===== config.mk =====
export PLATFORM = ihp-sg13g2
export DESIGN_NAME = event_deframer
export DESIGN_NICKNAME = d
export VERILOG_FILES = /design/src/rtl/event_deframer_pkg.sv /design/src/rtl/event_deframer_adder_tree.sv /design/src/rtl/event_deframer.sv
export SDC_FILE = /design/constraint.sdc
export NUM_CORES = 1
export LEC_CHECK = 0
export ABC_CLOCK_PERIOD_IN_PS = 8050
export BUFFER_PORTS_ARGS = -buffer_cell sg13g2_buf_2
export CAP_MARGIN = 15
export CORE_AREA = 18 18 301 304
export DETAILED_ROUTE_END_ITERATION = 8
export DIE_AREA = 0 0 319 322
export PLACE_DENSITY = 0.58
export SKIP_CTS_REPAIR_TIMING = 1
export SLEW_MARGIN = 40
export SYNTH_ARGS = -nofsm -noshare
export SYNTH_HDL_FRONTEND = slang
export SYNTH_SLANG_ARGS = --single-unit
export TNS_END_PERCENT = 50

===== constraint.sdc =====
create_clock -name clk -period 8.05 [get_ports clk]
set_input_delay 1.61 -clock clk [delete_from_list [all_inputs] [get_ports clk]]
set_output_delay 1.61 -clock clk [all_outputs]
set_load 0.005 [all_outputs]

===== src/rtl/event_deframer_pkg.sv =====
// Shared definitions for the 128-bit event word: header pattern, field positions,
// widths and the deframer state encoding.
package event_deframer_pkg;

    localparam int ED_ID_BITS   = 6;
    localparam int ED_E_BITS    = 12;
    localparam int ED_T_BITS    = 20;
    localparam int ED_FINE_BITS = 3;
    localparam int ED_N_CHAN    = 8;

    // Top byte of a word: 5 framing ones plus the single-event flag.
    localparam logic [5:0] ED_HEADER = 6'b111111;

    localparam int ED_FINE_LSB   = 0;
    localparam int ED_COARSE_LSB = ED_FINE_BITS;
    localparam int ED_ENERGY_LSB = ED_T_BITS;
    localparam int ED_ID_LSB     = ED_T_BITS + ED_N_CHAN * ED_E_BITS;

    typedef enum logic [1:0] {
        ST_HUNT,
        ST_BODY,
        ST_HOLD
    } state_t;

    function automatic logic is_header(input logic [7:0] b);
        return b[7:2] == ED_HEADER;
    endfunction

endpackage


===== src/rtl/event_deframer_adder_tree.sv =====
// Combinational sum of eight unsigned energy channels; result is exact
// (three extra bits cover the 8x growth).
module energy_adder_tree
    import event_deframer_pkg::*;
#(
    parameter int E_BITS = ED_E_BITS
) (
    input  logic [8*E_BITS-1:0] i_energy,
    output logic [E_BITS+2:0]   o_sum
);

    logic [E_BITS:0]   w_s01, w_s23, w_s45, w_s67;
    logic [E_BITS+1:0] w_s0123, w_s4567;

    always_comb begin
        w_s01   = {1'b0, i_energy[0*E_BITS +: E_BITS]} + {1'b0, i_energy[1*E_BITS +: E_BITS]};
        w_s23   = {1'b0, i_energy[2*E_BITS +: E_BITS]} + {1'b0, i_energy[3*E_BITS +: E_BITS]};
        w_s45   = {1'b0, i_energy[4*E_BITS +: E_BITS]} + {1'b0, i_energy[5*E_BITS +: E_BITS]};
        w_s67   = {1'b0, i_energy[6*E_BITS +: E_BITS]} + {1'b0, i_energy[7*E_BITS +: E_BITS]};
        w_s0123 = {1'b0, w_s01} + {1'b0, w_s23};
        w_s4567 = {1'b0, w_s45} + {1'b0, w_s67};
        o_sum   = {1'b0, w_s0123} + {1'b0, w_s4567};
    end

endmodule


===== src/rtl/event_deframer.sv =====
// Byte-stream to event deframer: hunts for a header byte, collects 16 bytes,
// decodes the word into registered output fields and tracks alignment lock.
module event_deframer
    import event_deframer_pkg::*;
#(
    parameter int ID_BITS    = ED_ID_BITS,
    parameter int E_BITS     = ED_E_BITS,
    parameter int T_BITS     = ED_T_BITS,
    parameter int LOCK_COUNT = 2
) (
    input  logic                clk,
    input  logic                rst_n,
    input  logic [7:0]          in_data,
    input  logic                in_valid,
    output logic                in_ready,
    output logic                out_valid,
    input  logic                out_ready,
    output logic [ID_BITS-1:0]  out_block_id,
    output logic [8*E_BITS-1:0] out_energy,
    output logic [E_BITS+2:0]   out_energy_sum,
    output logic [T_BITS-4:0]   out_coarse,
    output logic [2:0]          out_fine,
    output logic                locked,
    output logic [15:0]         frame_err
);

    localparam int EN_BITS   = ED_N_CHAN * E_BITS;
    localparam int CO_BITS   = T_BITS - ED_FINE_BITS;
    // Bits above the block id are framing only, so they are never kept.
    localparam int KEEP_BITS = ED_ID_LSB + ID_BITS;

    state_t               r_state, w_next_state;
    logic [3:0]           r_idx;
    logic [KEEP_BITS-1:0] r_shift;
    logic                 r_out_valid;
    logic                 r_locked;
    logic [7:0]           r_good_cnt;
    logic [15:0]          r_frame_err;
    logic [ID_BITS-1:0]   r_block_id;
    logic [EN_BITS-1:0]   r_energy;
    logic [E_BITS+2:0]    r_sum;
    logic [CO_BITS-1:0]   r_coarse;
    logic [2:0]           r_fine;

    logic                 w_accept, w_is_hdr, w_last, w_slot_free;
    logic                 w_load, w_load_from_hold;
    logic [KEEP_BITS-1:0] w_shifted, w_word;
    logic [E_BITS+2:0]    w_sum;

    assign in_ready    = (r_state != ST_HOLD);
    assign w_accept    = in_valid && in_ready;
    assign w_is_hdr    = is_header(in_data);
    assign w_last      = (r_state == ST_BODY) && w_accept && (r_idx == 4'd15);
    assign w_slot_free = !r_out_valid || out_ready;
    assign w_shifted   = {r_shift[KEEP_BITS-9:0], in_data};
    // In HOLD the last byte has already been shifted in, so the register is the word.
    assign w_word      = w_load_from_hold ? r_shift : w_shifted;

    energy_adder_tree #(
        .E_BITS(E_BITS)
    ) u_adder (
        .i_energy(w_word[ED_ENERGY_LSB +: EN_BITS]),
        .o_sum   (w_sum)
    );

    always_ff @(posedge clk or negedge rst_n) begin
        if (!rst_n) r_state <= ST_HUNT;
        else        r_state <= w_next_state;
    end

    always_comb begin
        w_next_state     = r_state;
        w_load           = 1'b0;
        w_load_from_hold = 1'b0;
        case (r_state)
            ST_HUNT: begin
                if (w_accept && w_is_hdr) w_next_state = ST_BODY;
            end
            ST_BODY: begin
                if (w_last) begin
                    if (w_slot_free) begin
                        w_load       = 1'b1;
                        w_next_state = ST_HUNT;
                    end else begin
                        w_next_state = ST_HOLD;
                    end
                end
            end
            ST_HOLD: begin
                if (out_ready) begin
                    w_load           = 1'b1;
                    w_load_from_hold = 1'b1;
                    w_next_state     = ST_HUNT;
                end
            end
            default: w_next_state = ST_HUNT;
        endcase
    end

    always_ff @(posedge clk or negedge rst_n) begin
        if (!rst_n) begin
            r_idx       <= '0;
            r_shift     <= '0;
            r_locked    <= 1'b0;
            r_good_cnt  <= '0;
            r_frame_err <= '0;
        end else if (w_accept) begin
            if (r_state == ST_HUNT) begin
                if (w_is_hdr) begin
                    r_shift <= w_shifted;
                    r_idx   <= 4'd1;
                end else if (r_locked) begin
                    if (r_frame_err != 16'hFFFF) r_frame_err <= r_frame_err + 16'd1;
                    r_locked   <= 1'b0;
                    r_good_cnt <= '0;
                end
            end else begin
                // Header-looking bytes inside a word are plain data; idx wraps to 0 after byte 15.
                r_shift <= w_shifted;
                r_idx   <= r_idx + 4'd1;
                if (r_idx == 4'd15) begin
                    if (int'(r_good_cnt) < LOCK_COUNT) r_good_cnt <= r_good_cnt + 8'd1;
                    if (int'(r_good_cnt) + 1 >= LOCK_COUNT) r_locked <= 1'b1;
                end
            end
        end
    end

    always_ff @(posedge clk or negedge rst_n) begin
        if (!rst_n) begin
            r_out_valid <= 1'b0;
            r_block_id  <= '0;
            r_energy    <= '0;
            r_sum       <= '0;
            r_coarse    <= '0;
            r_fine      <= '0;
        end else begin
            if (w_load) begin
                r_out_valid <= 1'b1;
                r_block_id  <= w_word[ED_ID_LSB +: ID_BITS];
                r_energy    <= w_word[ED_ENERGY_LSB +: EN_BITS];
                r_sum       <= w_sum;
                r_coarse    <= w_word[ED_COARSE_LSB +: CO_BITS];
                r_fine      <= w_word[ED_FINE_LSB +: ED_FINE_BITS];
            end else if (out_ready) begin
                r_out_valid <= 1'b0;
            end
        end
    end

    assign out_valid      = r_out_valid;
    assign out_block_id   = r_block_id;
    assign out_energy     = r_energy;
    assign out_energy_sum = r_sum;
    assign out_coarse     = r_coarse;
    assign out_fine       = r_fine;
    assign locked         = r_locked;
    assign frame_err      = r_frame_err;

endmodule


==> Word level (Yosys, flattened, before mapping) <==
Index checks and enable logic that the tools add are counted.
{ "word_totals": {"regBits": 291, "word_cells": 80} }
{ "classes": {"n_addsub": 11, "magnitude_cmp": 2, "n_eq_ne": 12, "muxes": 26, "bitwise_logic": 1, "n_reduce_logical": 16} }
{ "op_table": {"columns": ["op", "count"], "rows": [
  ["two-way mux 122 bit", 3],
  ["adder 12 x 12 -> 13 bit", 4],
  ["two-way mux 8 bit", 5],
  ["adder 13 x 13 -> 14 bit", 2],
  ["adder 16 x 1 -> 16 bit, second input constant", 1],
  ["!= test 16 bit, second input constant", 1],
  ["adder 14 x 14 -> 15 bit", 1],
  ["!= test 2 bit, second input constant", 7],
  ["two-way mux 1 bit", 10],
  ["AND reduction 5 bit", 2],
  ["adder 8 x 1 -> 9 bit, second input constant", 1],
  [">= comparator 9 x 2 -> 1 bit, second input constant", 1],
  ["adder 8 x 1 -> 8 bit, second input constant", 1],
  ["less-than comparator 8 x 2 -> 1 bit, second input constant", 1],
  ["two-way mux 2 bit", 4],
  ["two-way mux 4 bit", 2],
  ["nonzero test 2 bit", 4],
  ["equality test 6 bit, second input constant", 1],
  ["one-hot mux 2 bit (3 select lines)", 1],
  ["adder 4 x 1 -> 4 bit, second input constant", 1],
  ["equality test 4 bit, second input constant", 1],
  ["logical AND 1 bit", 4],
  ["AND reduction 4 bit", 1],
  ["AND reduction 3 bit", 1],
  ["other kinds (8)", 8]
]} }

==> Longest topological paths before layout <==
Gate-level depths: netlist (run 1).
{ "depth": {"ltp_word": 7, "depth_mapped": 22, "ltp_nobuf": 17} }

==> By module <==
From an unflattened synthesis (run 1), not the netlist that was laid out.
{ "hier_totals": {"cells_unflattened": 1485, "hier_area_um2": 29119.1} }
{ "by_module_without_submodules": {"columns": ["module", "instances", "cells_per_inst", "area_per_inst_um2", "seq_area_each_um2"], "rows": [
  ["event_deframer", 1, 927, 23150.6, 14255.7],
  ["energy_adder_tree", 1, 558, 5968.5, 0.0]
]} }

==> Worst setup path after synthesis (run 1) <==
Ideal clock, no wire load.
{ "synth_timing": {"path_kind": "input -> register", "from": "in out_ready", "to": "reg r_sum[13] (netlist: out_energy_sum[13])", "arrival_ns": 3.905, "required_ns": 7.923, "slack_ns": 4.018, "stages": 20, "n_path_buf": 3, "path_cell_list": "buf_8 > nand3b_1 > buf_4 > mux2_1 > buf_2 > o21ai_1 > nand2_1 > xnor2_1 > xnor2_1 > xnor2_1 > xnor2_1 > xnor2_1 > mux2_2 > o21ai_1 > a21oi_2 > o21ai_1 > a21o_2 > a21oi_2 > xnor2_1 > o21ai_1"} }
{ "synth_between": {"elab_chain_len": 6, "elab_cells_between_ends": 14, "cone_classes": "add/sub: 7; mux: 6; reduce/logical: 1"} }
{ "synth_rtl": {"columns": ["element", "line_no", "text"], "rows": [
  ["from (decl)", "event_deframer.sv:17", "input logic out_ready,"],
  ["two-way mux 1 bit", "event_deframer.sv:90", "if (out_ready) begin"],
  ["two-way mux 1 bit", "event_deframer.sv:75", "case (r_state)"],
  ["two-way mux 122 bit", "event_deframer.sv:57", "assign w_word = w_load_from_hold ? r_shift : w_shifted;"],
  ["adder 12 x 12 -> 13 bit, on equally long branches", null, null],
  ["adder 13 x 13 -> 14 bit, on equally long branches", "event_deframer_adder_tree.sv:20, event_deframer_adder_tree.sv:21", null],
  ["adder 14 x 14 -> 15 bit", "event_deframer_adder_tree.sv:22", "o_sum = {1'b0, w_s0123} + {1'b0, w_s4567};"],
  ["to (signal assigned)", "event_deframer.sv:142", "r_sum <= w_sum;"],
  ["to (decl)", "event_deframer.sv:41", "logic [E_BITS+2:0] r_sum;"]
]} }
Several ways; a longest one is shown, not always the timed one.
A chain may end at the register's enable or synchronous reset.

==> Worst setup path in the final report (run 1) <==
Ends and elaborated chain as after synthesis.

==> results.sh, run 1 <==
export IMPL_route_layer_metal2_wl_um=33000
export IMPL_htree_levels=3
export IMPL_routed_antenna_nets=0
export IMPL_cts_root_to_sink_buffers=3
export IMPL_detail_route_wl_per_cell_um=33.9
export IMPL_antenna_violations_before_repair=0
export IMPL_synth_top_cell_area_share_pct=44.8
export IMPL_finalSetupTns_ps=0
export IMPL_antenna_diode_count=0
export IMPL_route_detailed_vias_per_inst=6.53
export IMPL_power_per_cell_area_mw_per_mm2=170
export IMPL_timing_critical_path_mode_cell="sg13g2_xnor2_1"
export IMPL_coreArea_sq_mm=0.0802
export IMPL_metal3_wirelength_um=30800
export IMPL_placed_area_sq_mm=0.0325
export IMPL_max_cap_violations=0
export IMPL_total_leakage_power_nw=3060
export IMPL_post_cts_clock_slew_at_the_launch_and_capture_registers_of_the_worst_setup_and_hold_paths_ps=20
export IMPL_max_slew_margin_rel_pct=84.1
export IMPL_overflow=0
export IMPL_clock_sinks=291
export IMPL_tcrit_tclk_final_pct=60.0
export IMPL_global_route_usage_total_pct=8.19
export IMPL_initial_core_util_pct=39.7
export IMPL_detail_route_wirelength_um=65400
export IMPL_die_area_sq_mm=0.103
export IMPL_io_buf_count=167
export IMPL_worstSetupPathType="in -> reg"
export IMPL_worstHoldPathType="reg -> reg"
export IMPL_netlist_top_cells_area="sg13g2_dfrbpq_1 45%, sg13g2_mux2_1 20%, sg13g2_xnor2_1 7.3%"
export IMPL_synth_top_flop_cell="sg13g2_dfrbpq_1"
export IMPL_first_global_vias=13000
export IMPL_worst_margin_slew_ps=397
export IMPL_firstDrtPassIters=4
export IMPL_critical_path_max_fanout=8
export IMPL_largest_net_degree_at_the_start_of_global_routing=9
export IMPL_cp_cell_sequence="buf_2 -> nand3b_1 -> buf_1 -> buf_1 -> buf_1 -> mux2_1 -> xnor2_1 -> o21ai_1 -> xnor2_1 -> xnor2_1 -> xnor2_1 -> xnor2_1 -> mux2_2 -> o21ai_1 -> a21oi_2 -> o21ai_1 -> a21o_2 -> a21oi_2 -> xnor2_1 -> o21ai_1"
export IMPL_die_height_um=322
export IMPL_fin_area_sq_mm=0.0348
export IMPL_nets=1937
export IMPL_num_io_pins=168
export IMPL_critPathMaxStageDelay_ps=270
export IMPL_dieWidth_um=319
export IMPL_tritoncts_num_buffers=46
export IMPL_critPathSlowestCell="sg13g2_o21ai_1"
export IMPL_setup_clock_skew_after_layout_ps=7.82
export IMPL_worstSkewPairLatency_ps=270
export IMPL_synth_instances=1743
export IMPL_post_synth_most_frequent_cells="343 x sg13g2_mux2_1, 291 x sg13g2_dfrbpq_1, 159 x sg13g2_xnor2_1"
export IMPL_grt_first_pass_wirelength_um=96600
export IMPL_worst_endpoint_arrival_ps=4970
export IMPL_drt_iter0_markers=679
export IMPL_run_status="complete, no violations"
export IMPL_num_vias=12600
export IMPL_report_final_hold_viol_count=0
export IMPL_gp_congestion=0.519
export IMPL_setup_repair_after_global_routing_missed_its_margin="false"
export IMPL_floorplan_rows=75
export IMPL_taps=0
export IMPL_r2r_slack_ps=4330
export IMPL_synth_cell_types=40
export IMPL_post_synth_net_total=1755
export IMPL_hpwlAfterDp_um=51200
export IMPL_layout_drive_gt1_share_pct=12.7
export IMPL_setup_viol=0
export IMPL_critical_path_endpoint_type="register"
export IMPL_synth_area_per_cell_sq_um=18.2
export IMPL_drv_fanout=0
export IMPL_sequential_cell_area_fraction_in_the_yosys_report_pct=44.8
export IMPL_irDropWorstVdd_mv=3.79
export IMPL_netlist_area_sq_mm=0.0318
export IMPL_root_buffer="sg13g2_buf_16"
export IMPL_worst_setup_path_start_kind="input port"
export IMPL_syn2layout_area_growth_pct=9.41
export IMPL_synth_warnings=1
export IMPL_detailroute_wirelength_metal4_um=1580
export IMPL_worstPathRequired_ps=8190
export IMPL_netlist_top_cell_by_area="sg13g2_dfrbpq_1"
export IMPL_achievable_frequency_mhz=207
export IMPL_shortest_period_the_worst_path_allows_ps=4830
export IMPL_drt_drc_violations_left=0
export IMPL_cts_tree="built"
export IMPL_maxUsedRoutingLayer="Metal5"
export IMPL_yosys_cell_count_top_type="sg13g2_mux2_1"
export IMPL_maxSlewViolCount=0
export IMPL_synth_ff_latch_count=291
[per-layer routing]
layer	vias up	GRT usage, %
Metal5	-	0
Metal3	238	13.8
Metal1	6474	-
Metal2	5861	19.5
Metal4	2	0.0964
[worst paths after layout]
| check | startpoint | endpoint | cells past startpoint |
|---|---|---|---|
| max in group asynchronous | rst_n | r_good_cnt[3]$_DFFE_PN0P_ | 8 |
| min reg2reg | r_good_cnt[5]$_DFFE_PN0P_ | r_good_cnt[5]$_DFFE_PN0P_ | 1 |
| min in group asynchronous | rst_n | r_shift[64]$_DFFE_PN0P_ | 1 |
| min | r_good_cnt[5]$_DFFE_PN0P_ | r_good_cnt[5]$_DFFE_PN0P_ | 1 |
| max reg2reg | r_state[1]$_DFFE_PN0P_ | out_energy_sum[13]$_DFFE_PN0P_ | 20 |
| max | out_ready | out_energy_sum[13]$_DFFE_PN0P_ | 20 |
[registers in the layout (all words and copies together), names as in the netlist]
register	cells
r_shift	122
out_energy_sum	15
out_energy	96
locked	1
r_idx	4
r_good_cnt	8
out_coarse	17
out_valid	1
r_state	2
out_block_id	6
out_fine	3
frame_err	16
[through the flow]
stage / util (%) / worst slack [ps] / hold WS (ps) / power (mW) / cells
after floorplan: - / 4020 / 254 / 4.10 / 1743
after global placement: 40.6 / 3050 / 264 / 4.50 / 1877
after detailed placement: 40.6 / 2950 / 266 / 4.54 / 1877
after CTS: 43.4 / 3260 / 273 / 5.90 / 1927
after global routing: 43.4 / 2980 / 282 / 6.18 / 1927
final: 43.4 / 3220 / 269 / 5.90 / 1927
[placed cells by master (no fill, tap or decap), types with 10 or more instances in the layout]
cell             synthesis  final
sg13g2_mux2_1          343    343
sg13g2_dfrbpq_1        291    291
sg13g2_buf_1           148    173
sg13g2_buf_2            29    167
sg13g2_xnor2_1         159    159
sg13g2_nand2_1         128    128
sg13g2_o21ai_1         120    120
sg13g2_nor2_1          105    105
sg13g2_a21oi_1         102    102
sg13g2_xor2_1           56     56
sg13g2_buf_16            5     50
sg13g2_nor3_1           32     32
sg13g2_and2_1           31     31
sg13g2_a21o_1           29     29
sg13g2_inv_1            24     24
sg13g2_nand3_1          23     23
sg13g2_a22oi_1          13     13
sg13g2_nand2b_1         10     10
[worst max-delay path: cells and delay by family]
kind	cells	cell delay, ps
AO/OA/AOI/OAI	7	1030
multiplexers	2	470
XOR/XNOR	6	920
AND/OR/NAND/NOR	1	240
buffers and inverters	4	690
[power breakdown]
group	internal [mW]	switching [mW]
combinational	0.985	1.19
clock	0.903	0.447
sequential	2.19	0.179
total	4.08	1.82
[cells by family after synthesis]
| family | Yosys count | share of synthesized area [%] |
|---|---|---|
| compound gates | 278 | 8.58 |
| xor+xnor | 215 | 9.82 |
| buf+inv | 230 | 6.86 |
| flops | 291 | 44.8 |
| mux | 350 | 20.0 |
| simple gates | 379 | 9.89 |
[cell type report]
type,instances,area [sq um]
multi-input combinational,1222,15400
inverter,24,131
timing repair buffer,340,2770
sequential,291,14300
fill,4725,45400
clock buffer,50,2270
No activity file was read; power rests on OpenSTA's default activity.
==> run 2, diff against run 1 <==
ABC_CLOCK_PERIOD_IN_PS = 4500   (was 8050)
clock period = 4.5 ns   (was 8.05 ns; I/O delays follow)
==> results.sh, run 2 (same netlist as run 1, synthesis figures left out) <==
export IMPL_run_status="complete, no violations"
export IMPL_layout_commonest_cell="sg13g2_mux2_1"
export IMPL_timing_hold_worst_start="r_good_cnt[4]$_DFFE_PN0P_"
export IMPL_initial_core_util_pct=39.7
export IMPL_max_cap_violations=0
export IMPL_achievable_frequency_mhz=259
export IMPL_dpl_worst_slack_ps=382
export IMPL_antenna_violations_before_repair=0
export IMPL_largest_reg_flops=122
export IMPL_worstSetupPathType="in -> reg"
export IMPL_power_per_cell_area_mw_per_mm2=304
export IMPL_worst_setup_path_start_kind="input port"
export IMPL_floorplan_rows=75
export IMPL_setup_clock_skew_after_layout_ps=6.99
export IMPL_crit_reg2reg_launch="r_state[1]$_DFFE_PN0P_"
export IMPL_mostFrequentLayoutCells="343 x sg13g2_mux2_1, 291 x sg13g2_dfrbpq_1, 178 x sg13g2_buf_1"
export IMPL_layoutNonFillerInstCount=1942
export IMPL_antenna_diode_count=0
export IMPL_place_inst=1892
export IMPL_detail_route_wl_per_cell_um=34.7
export IMPL_drv_fanout=0
export IMPL_root_buffer="sg13g2_buf_16"
export IMPL_worstHoldEndpoint="r_good_cnt[4]$_DFFE_PN0P_"
export IMPL_p_int_mw=7.29
export IMPL_worstPathRequired_ps=4650
export IMPL_drt_drc_violations_left=0
export IMPL_finalSetupTns_ps=0
export IMPL_crit_family="compound AO/OA/AOI/OAI gates"
export IMPL_critical_path_max_fanout=8
export IMPL_pwr_share_clk_pct=22.7
export IMPL_finalWorstSetupSlack_ps=638
export IMPL_num_vias=12800
export IMPL_worstHoldPathType="reg -> reg"
export IMPL_first_global_vias=13200
export IMPL_worstSkewPairLatency_ps=280
export IMPL_regMostFlops="r_shift"
export IMPL_power_share_sequential_pct=39.9
export IMPL_fin_area_sq_mm=0.0349
export IMPL_min_delay_path_depth=1
export IMPL_tcrit_tclk_final_pct=85.8
export IMPL_cts_root_to_sink_buffers=3
export IMPL_cts_tree="built"
export IMPL_fillCellCount=4746
export IMPL_total_power_mw=10.6
export IMPL_route_layer_metal2_wl_um=33700
export IMPL_global_route_usage_total_pct=8.47
export IMPL_grt_first_pass_wirelength_um=99600
export IMPL_irDropWorstVdd_mv=14.0
export IMPL_gp_congestion=0.519
export IMPL_routed_antenna_nets=0
export IMPL_report_final_hold_viol_count=0
export IMPL_critical_path_endpoint_type="register"
export IMPL_detailroute_wirelength_metal4_um=2100
export IMPL_num_io_pins=168
export IMPL_nets=1952
export IMPL_tritoncts_num_buffers=46
export IMPL_clock_sinks=291
export IMPL_power_combinational_fraction_pct=37.4
export IMPL_timing_critical_path_buf_inv=3
export IMPL_coreArea_sq_mm=0.0802
export IMPL_firstDrtPassIters=5
export IMPL_r2r_worst_path_cells=18
export IMPL_setup_viol=0
export IMPL_placed_area_sq_mm=0.0326
export IMPL_worst_margin_slew_ps=646
export IMPL_syn2layout_area_growth_pct=9.82
export IMPL_total_leakage_power_nw=3040
export IMPL_shortest_period_the_worst_path_allows_ps=3860
export IMPL_critPathSlowestCell="sg13g2_nand3b_1"
export IMPL_die_height_um=322
export IMPL_route_detailed_vias_per_inst=6.57
export IMPL_detail_route_wirelength_um=67300
export IMPL_r2r_slack_ps=1080
export IMPL_drt_iter0_markers=620
export IMPL_critPathMaxStageDelay_ps=320
export IMPL_metal3_wirelength_um=31500
export IMPL_htree_levels=3
export IMPL_dieWidth_um=319
export IMPL_hpwlAfterDp_um=53300
export IMPL_layout_drive_gt1_share_pct=13.1
export IMPL_timing_critical_path_mode_cell="sg13g2_xnor2_1"
export IMPL_endpoint_of_the_lowest_slack_register_to_register_path="out_energy_sum[13]$_DFFE_PN0P_"
export IMPL_max_slew_margin_rel_pct=74.3
export IMPL_largest_net_degree_at_the_start_of_global_routing=9
export IMPL_io_buf_count=167
export IMPL_power_share_switching_pct=31.3
export IMPL_setup_repair_after_global_routing_missed_its_margin="false"
export IMPL_worst_endpoint_arrival_ps=4010
export IMPL_die_area_sq_mm=0.103
export IMPL_maxSlewViolCount=0
export IMPL_cp_cell_sequence="buf_2 -> nand3b_1 -> buf_2 -> buf_1 -> a21oi_1 -> nor3_1 -> o21ai_1 -> xnor2_1 -> xnor2_1 -> xnor2_1 -> xnor2_1 -> mux2_2 -> o21ai_1 -> a21oi_2 -> o21ai_1 -> a21o_2 -> a21oi_2 -> xnor2_1 -> o21ai_1"
export IMPL_power_switching_mw=3.32
export IMPL_post_cts_clock_slew_at_the_launch_and_capture_registers_of_the_worst_setup_and_hold_paths_ps=20
export IMPL_taps=0
export IMPL_overflow=0
## run 2: per-layer routing
layer   up-vias  GRT usage [%]  share of wire [%]
Metal5        -              0             0.0030
Metal4        2         0.0964                3.1
Metal3      247           14.2                 47
Metal2     6020           20.3                 50
Metal1     6491              -                  -
## run 2: area by class of cell
cell class                      count  area, sq um  share of cell area, %
Sequential cell                   291        14300                   40.8
Clock buffer                       50         2270                   6.50
Timing Repair Buffer              355         2900                   8.32
Inverter                           24          131                  0.374
Multi-Input combinational cell   1222        15400                   44.0
## run 2: power by group through the flow
| stage | combinational [mW] | sequential (mW) | clock, mW |
|---|---|---|---|
| floorplan | 3.33 | 4.00 | 0 |
| global placement | 3.90 | 4.26 | 0 |
| detailed placement | 3.95 | 4.27 | 0 |
| CTS | 3.97 | 4.24 | 2.44 |
| global route | 4.38 | 4.28 | 2.53 |
| finish | 3.97 | 4.23 | 2.41 |
## run 2: per-stage QoR
stage	util (%)	hold WS [ps]
detailed placement	40.7	270
global placement	40.7	266
finish	43.6	272
CTS	43.6	277
global route	43.6	290
floorplan	-	254
## run 2: worst max-delay path by stage
| stage | depth (start not counted) | endpoint | slack (ps) | from |
|---|---|---|---|---|
| detailed placement | 19 | out_energy_sum[13]$_DFFE_PN0P_ | 380 | out_ready |
| finish | 19 | out_energy_sum[13]$_DFFE_PN0P_ | 640 | out_ready |
| global placement | 19 | out_energy_sum[13]$_DFFE_PN0P_ | 450 | out_ready |
| CTS | 19 | out_energy_sum[13]$_DFFE_PN0P_ | 690 | out_ready |
| floorplan | 20 | out_energy_sum[13]$_DFFE_PN0P_ | 1180 | out_ready |
| global route | 19 | out_energy_sum[13]$_DFFE_PN0P_ | 380 | out_ready |
==> run 3, diff against run 2 <==
--- a/config.mk
+++ b/config.mk
@@ -6,5 +6,5 @@
 export NUM_CORES = 1
 export LEC_CHECK = 0
-export ABC_CLOCK_PERIOD_IN_PS = 4500
+export ABC_CLOCK_PERIOD_IN_PS = 4700
 export BUFFER_PORTS_ARGS = -buffer_cell sg13g2_buf_2
 export CAP_MARGIN = 15
==> constraint.sdc (replaced) <==
create_clock -name clk -period 4.7 [get_ports clk]
set_input_delay 0.94 -clock clk [delete_from_list [all_inputs] [get_ports clk]]
set_output_delay 0.94 -clock clk [all_outputs]
set_load 0.02 [all_outputs]
==> results.sh, run 3 (same netlist as run 1, synthesis figures left out) <==
export IMPL_layout_commonest_cell="sg13g2_mux2_1"
export IMPL_routed_antenna_nets=0
export IMPL_root_buffer="sg13g2_buf_16"
export IMPL_regMostFlops="r_shift"
export IMPL_worstSkewPairLatency_ps=270
export IMPL_finalSetupTns_ps=0
export IMPL_achievable_frequency_mhz=252
export IMPL_gp_congestion=0.513
export IMPL_drt_drc_violations_left=0
export IMPL_nets=1938
export IMPL_irDropWorstVdd_mv=7.93
export IMPL_detail_route_wirelength_um=66100
export IMPL_worstHoldPathType="reg -> reg"
export IMPL_critPathSlowestCell="sg13g2_nand3b_1"
export IMPL_worst_margin_slew_ps=788
export IMPL_num_io_pins=168
export IMPL_largest_net_degree_at_the_start_of_global_routing=9
export IMPL_route_detailed_vias_per_inst=6.50
export IMPL_fin_area_sq_mm=0.0348
export IMPL_overflow=0
export IMPL_htree_levels=3
export IMPL_grt_first_pass_wirelength_um=99000
export IMPL_worst_setup_path_start_kind="input port"
export IMPL_report_final_hold_viol_count=0
export IMPL_fillCellCount=4744
export IMPL_power_per_cell_area_mw_per_mm2=290
export IMPL_r2r_slack_ps=1220
export IMPL_cp_cell_sequence="buf_2 -> nand3b_1 -> buf_1 -> buf_1 -> mux2_1 -> xnor2_1 -> xnor2_1 -> xnor2_1 -> xnor2_1 -> xnor2_1 -> xnor2_1 -> mux2_2 -> o21ai_1 -> a21oi_2 -> o21ai_1 -> a21o_2 -> a21oi_2 -> xnor2_1 -> o21ai_1"
export IMPL_placed_area_sq_mm=0.0325
export IMPL_cts_root_to_sink_buffers=3
export IMPL_multi_input_gate_area_sq_mm=0.0154
export IMPL_floorplan_rows=75
export IMPL_coreArea_sq_mm=0.0802
export IMPL_drv_fanout=0
export IMPL_critical_path_max_fanout=8
export IMPL_initial_core_util_pct=39.7
export IMPL_num_vias=12500
export IMPL_setup_repair_after_global_routing_missed_its_margin="false"
export IMPL_io_buf_count=167
export IMPL_timing_critical_path_mode_cell="sg13g2_xnor2_1"
export IMPL_worstSetupPathType="in -> reg"
export IMPL_worstHoldEndpoint="r_good_cnt[6]$_DFFE_PN0P_"
export IMPL_die_height_um=322
export IMPL_endpoint_of_the_lowest_slack_register_to_register_path="out_energy_sum[13]$_DFFE_PN0P_"
export IMPL_firstDrtPassIters=4
export IMPL_timing_hold_worst_start="r_good_cnt[6]$_DFFE_PN0P_"
export IMPL_dieWidth_um=319
export IMPL_cts_tree="built"
export IMPL_tritoncts_num_buffers=46
export IMPL_global_route_usage_total_pct=8.37
export IMPL_clock_sinks=291
export IMPL_worstPathRequired_ps=4840
export IMPL_max_slew_margin_rel_pct=68.6
export IMPL_tcrit_tclk_final_pct=84.5
export IMPL_taps=0
export IMPL_register_cell_area_after_layout_sq_mm=0.0143
export IMPL_antenna_violations_before_repair=0
export IMPL_shortest_period_the_worst_path_allows_ps=3970
export IMPL_post_cts_clock_slew_at_the_launch_and_capture_registers_of_the_worst_setup_and_hold_paths_ps=20
export IMPL_place_inst=1878
export IMPL_critPathMaxStageDelay_ps=390
export IMPL_max_cap_violations=0
export IMPL_setup_viol=0
export IMPL_mostFrequentLayoutCells="343 x sg13g2_mux2_1, 291 x sg13g2_dfrbpq_1, 173 x sg13g2_buf_2"
export IMPL_drt_iter0_markers=591
export IMPL_setup_clock_skew_after_layout_ps=10.2
export IMPL_min_delay_path_depth=1
export IMPL_syn2layout_area_growth_pct=9.46
export IMPL_timing_critical_path_buf_inv=3
export IMPL_first_global_vias=13300
export IMPL_hpwlAfterDp_um=52100
export IMPL_worst_endpoint_arrival_ps=4110
export IMPL_layout_drive_gt1_share_pct=13.0
export IMPL_layoutNonFillerInstCount=1928
export IMPL_largest_reg_flops=122
export IMPL_r2r_worst_path_cells=18
export IMPL_detail_route_wl_per_cell_um=34.3
export IMPL_crit_reg2reg_launch="r_state[1]$_DFFE_PN0P_"
export IMPL_finalHoldWorstSlack_ps=270
export IMPL_antenna_diode_count=0
export IMPL_total_leakage_power_nw=3060
export IMPL_maxSlewViolCount=0
export IMPL_critical_path_endpoint_type="register"
export IMPL_crit_family="XOR/XNOR gates"
export IMPL_run_status="complete, no violations"
export IMPL_die_area_sq_mm=0.103
[run 3: cell types whose count changed in the layout (fill, tap and decap cells not counted)]
cell and delta:
sg13g2_buf_1 -10, sg13g2_buf_2 -3, sg13g2_buf_4 -1
[run 3: worst max path at each step]
stage               startpoint  cells after the start                        endpoint
finish               out_ready                     19  out_energy_sum[13]$_DFFE_PN0P_
global route         out_ready                     19  out_energy_sum[13]$_DFFE_PN0P_
CTS                  out_ready                     19  out_energy_sum[13]$_DFFE_PN0P_
detailed placement   out_ready                     19  out_energy_sum[13]$_DFFE_PN0P_
global placement     out_ready                     19  out_energy_sum[13]$_DFFE_PN0P_
floorplan            out_ready                     20  out_energy_sum[13]$_DFFE_PN0P_
[run 3: layout make-up]
| type | instances | area share [%] |
|---|---|---|
| inverter | 24 | 0.375 |
| multi-input combinational | 1222 | 44.1 |
| timing repair buffer | 341 | 8.01 |
| sequential | 291 | 41.0 |
| clock buffer | 50 | 6.52 |
[run 3: routing by layer]
layer	vias to the layer above	part of all wire, %	GRT usage (%)	wire length [um]
Metal5	-	0	0	0
Metal4	0	1.8	0.0419	1160
Metal3	153	47	14.3	31100
Metal2	5899	51	19.7	33800
Metal1	6471	-	-	-
[run 3: worst reg2reg max path, delay by kind of cell (launching register included)]
family                 cells  stage delay (ps)
buffers and inverters      2              450
XOR/XNOR                   7              970
AND/OR/NAND/NOR            1              410
flip-flops                 1              240
AO/OA/AOI/OAI              6              800
multiplexers               2              480
[run 3: metrics by stage]
step	total power, mW	util [%]	setup slack, ps
6_report	10.1	43.4	727
5_1_grt	10.7	43.4	511
4_1_cts	10.2	43.4	767
3_5_place_dp	7.85	40.6	461
3_3_place_gp	7.78	40.6	607
2_1_floorplan	7.03	-	1340
[run 3: report_power, final]
part           internal, mW  total [mW]  switching [mW]
clock network          1.55        2.30           0.749
logic                  1.69        3.76            2.07
registers              3.75        4.05           0.305
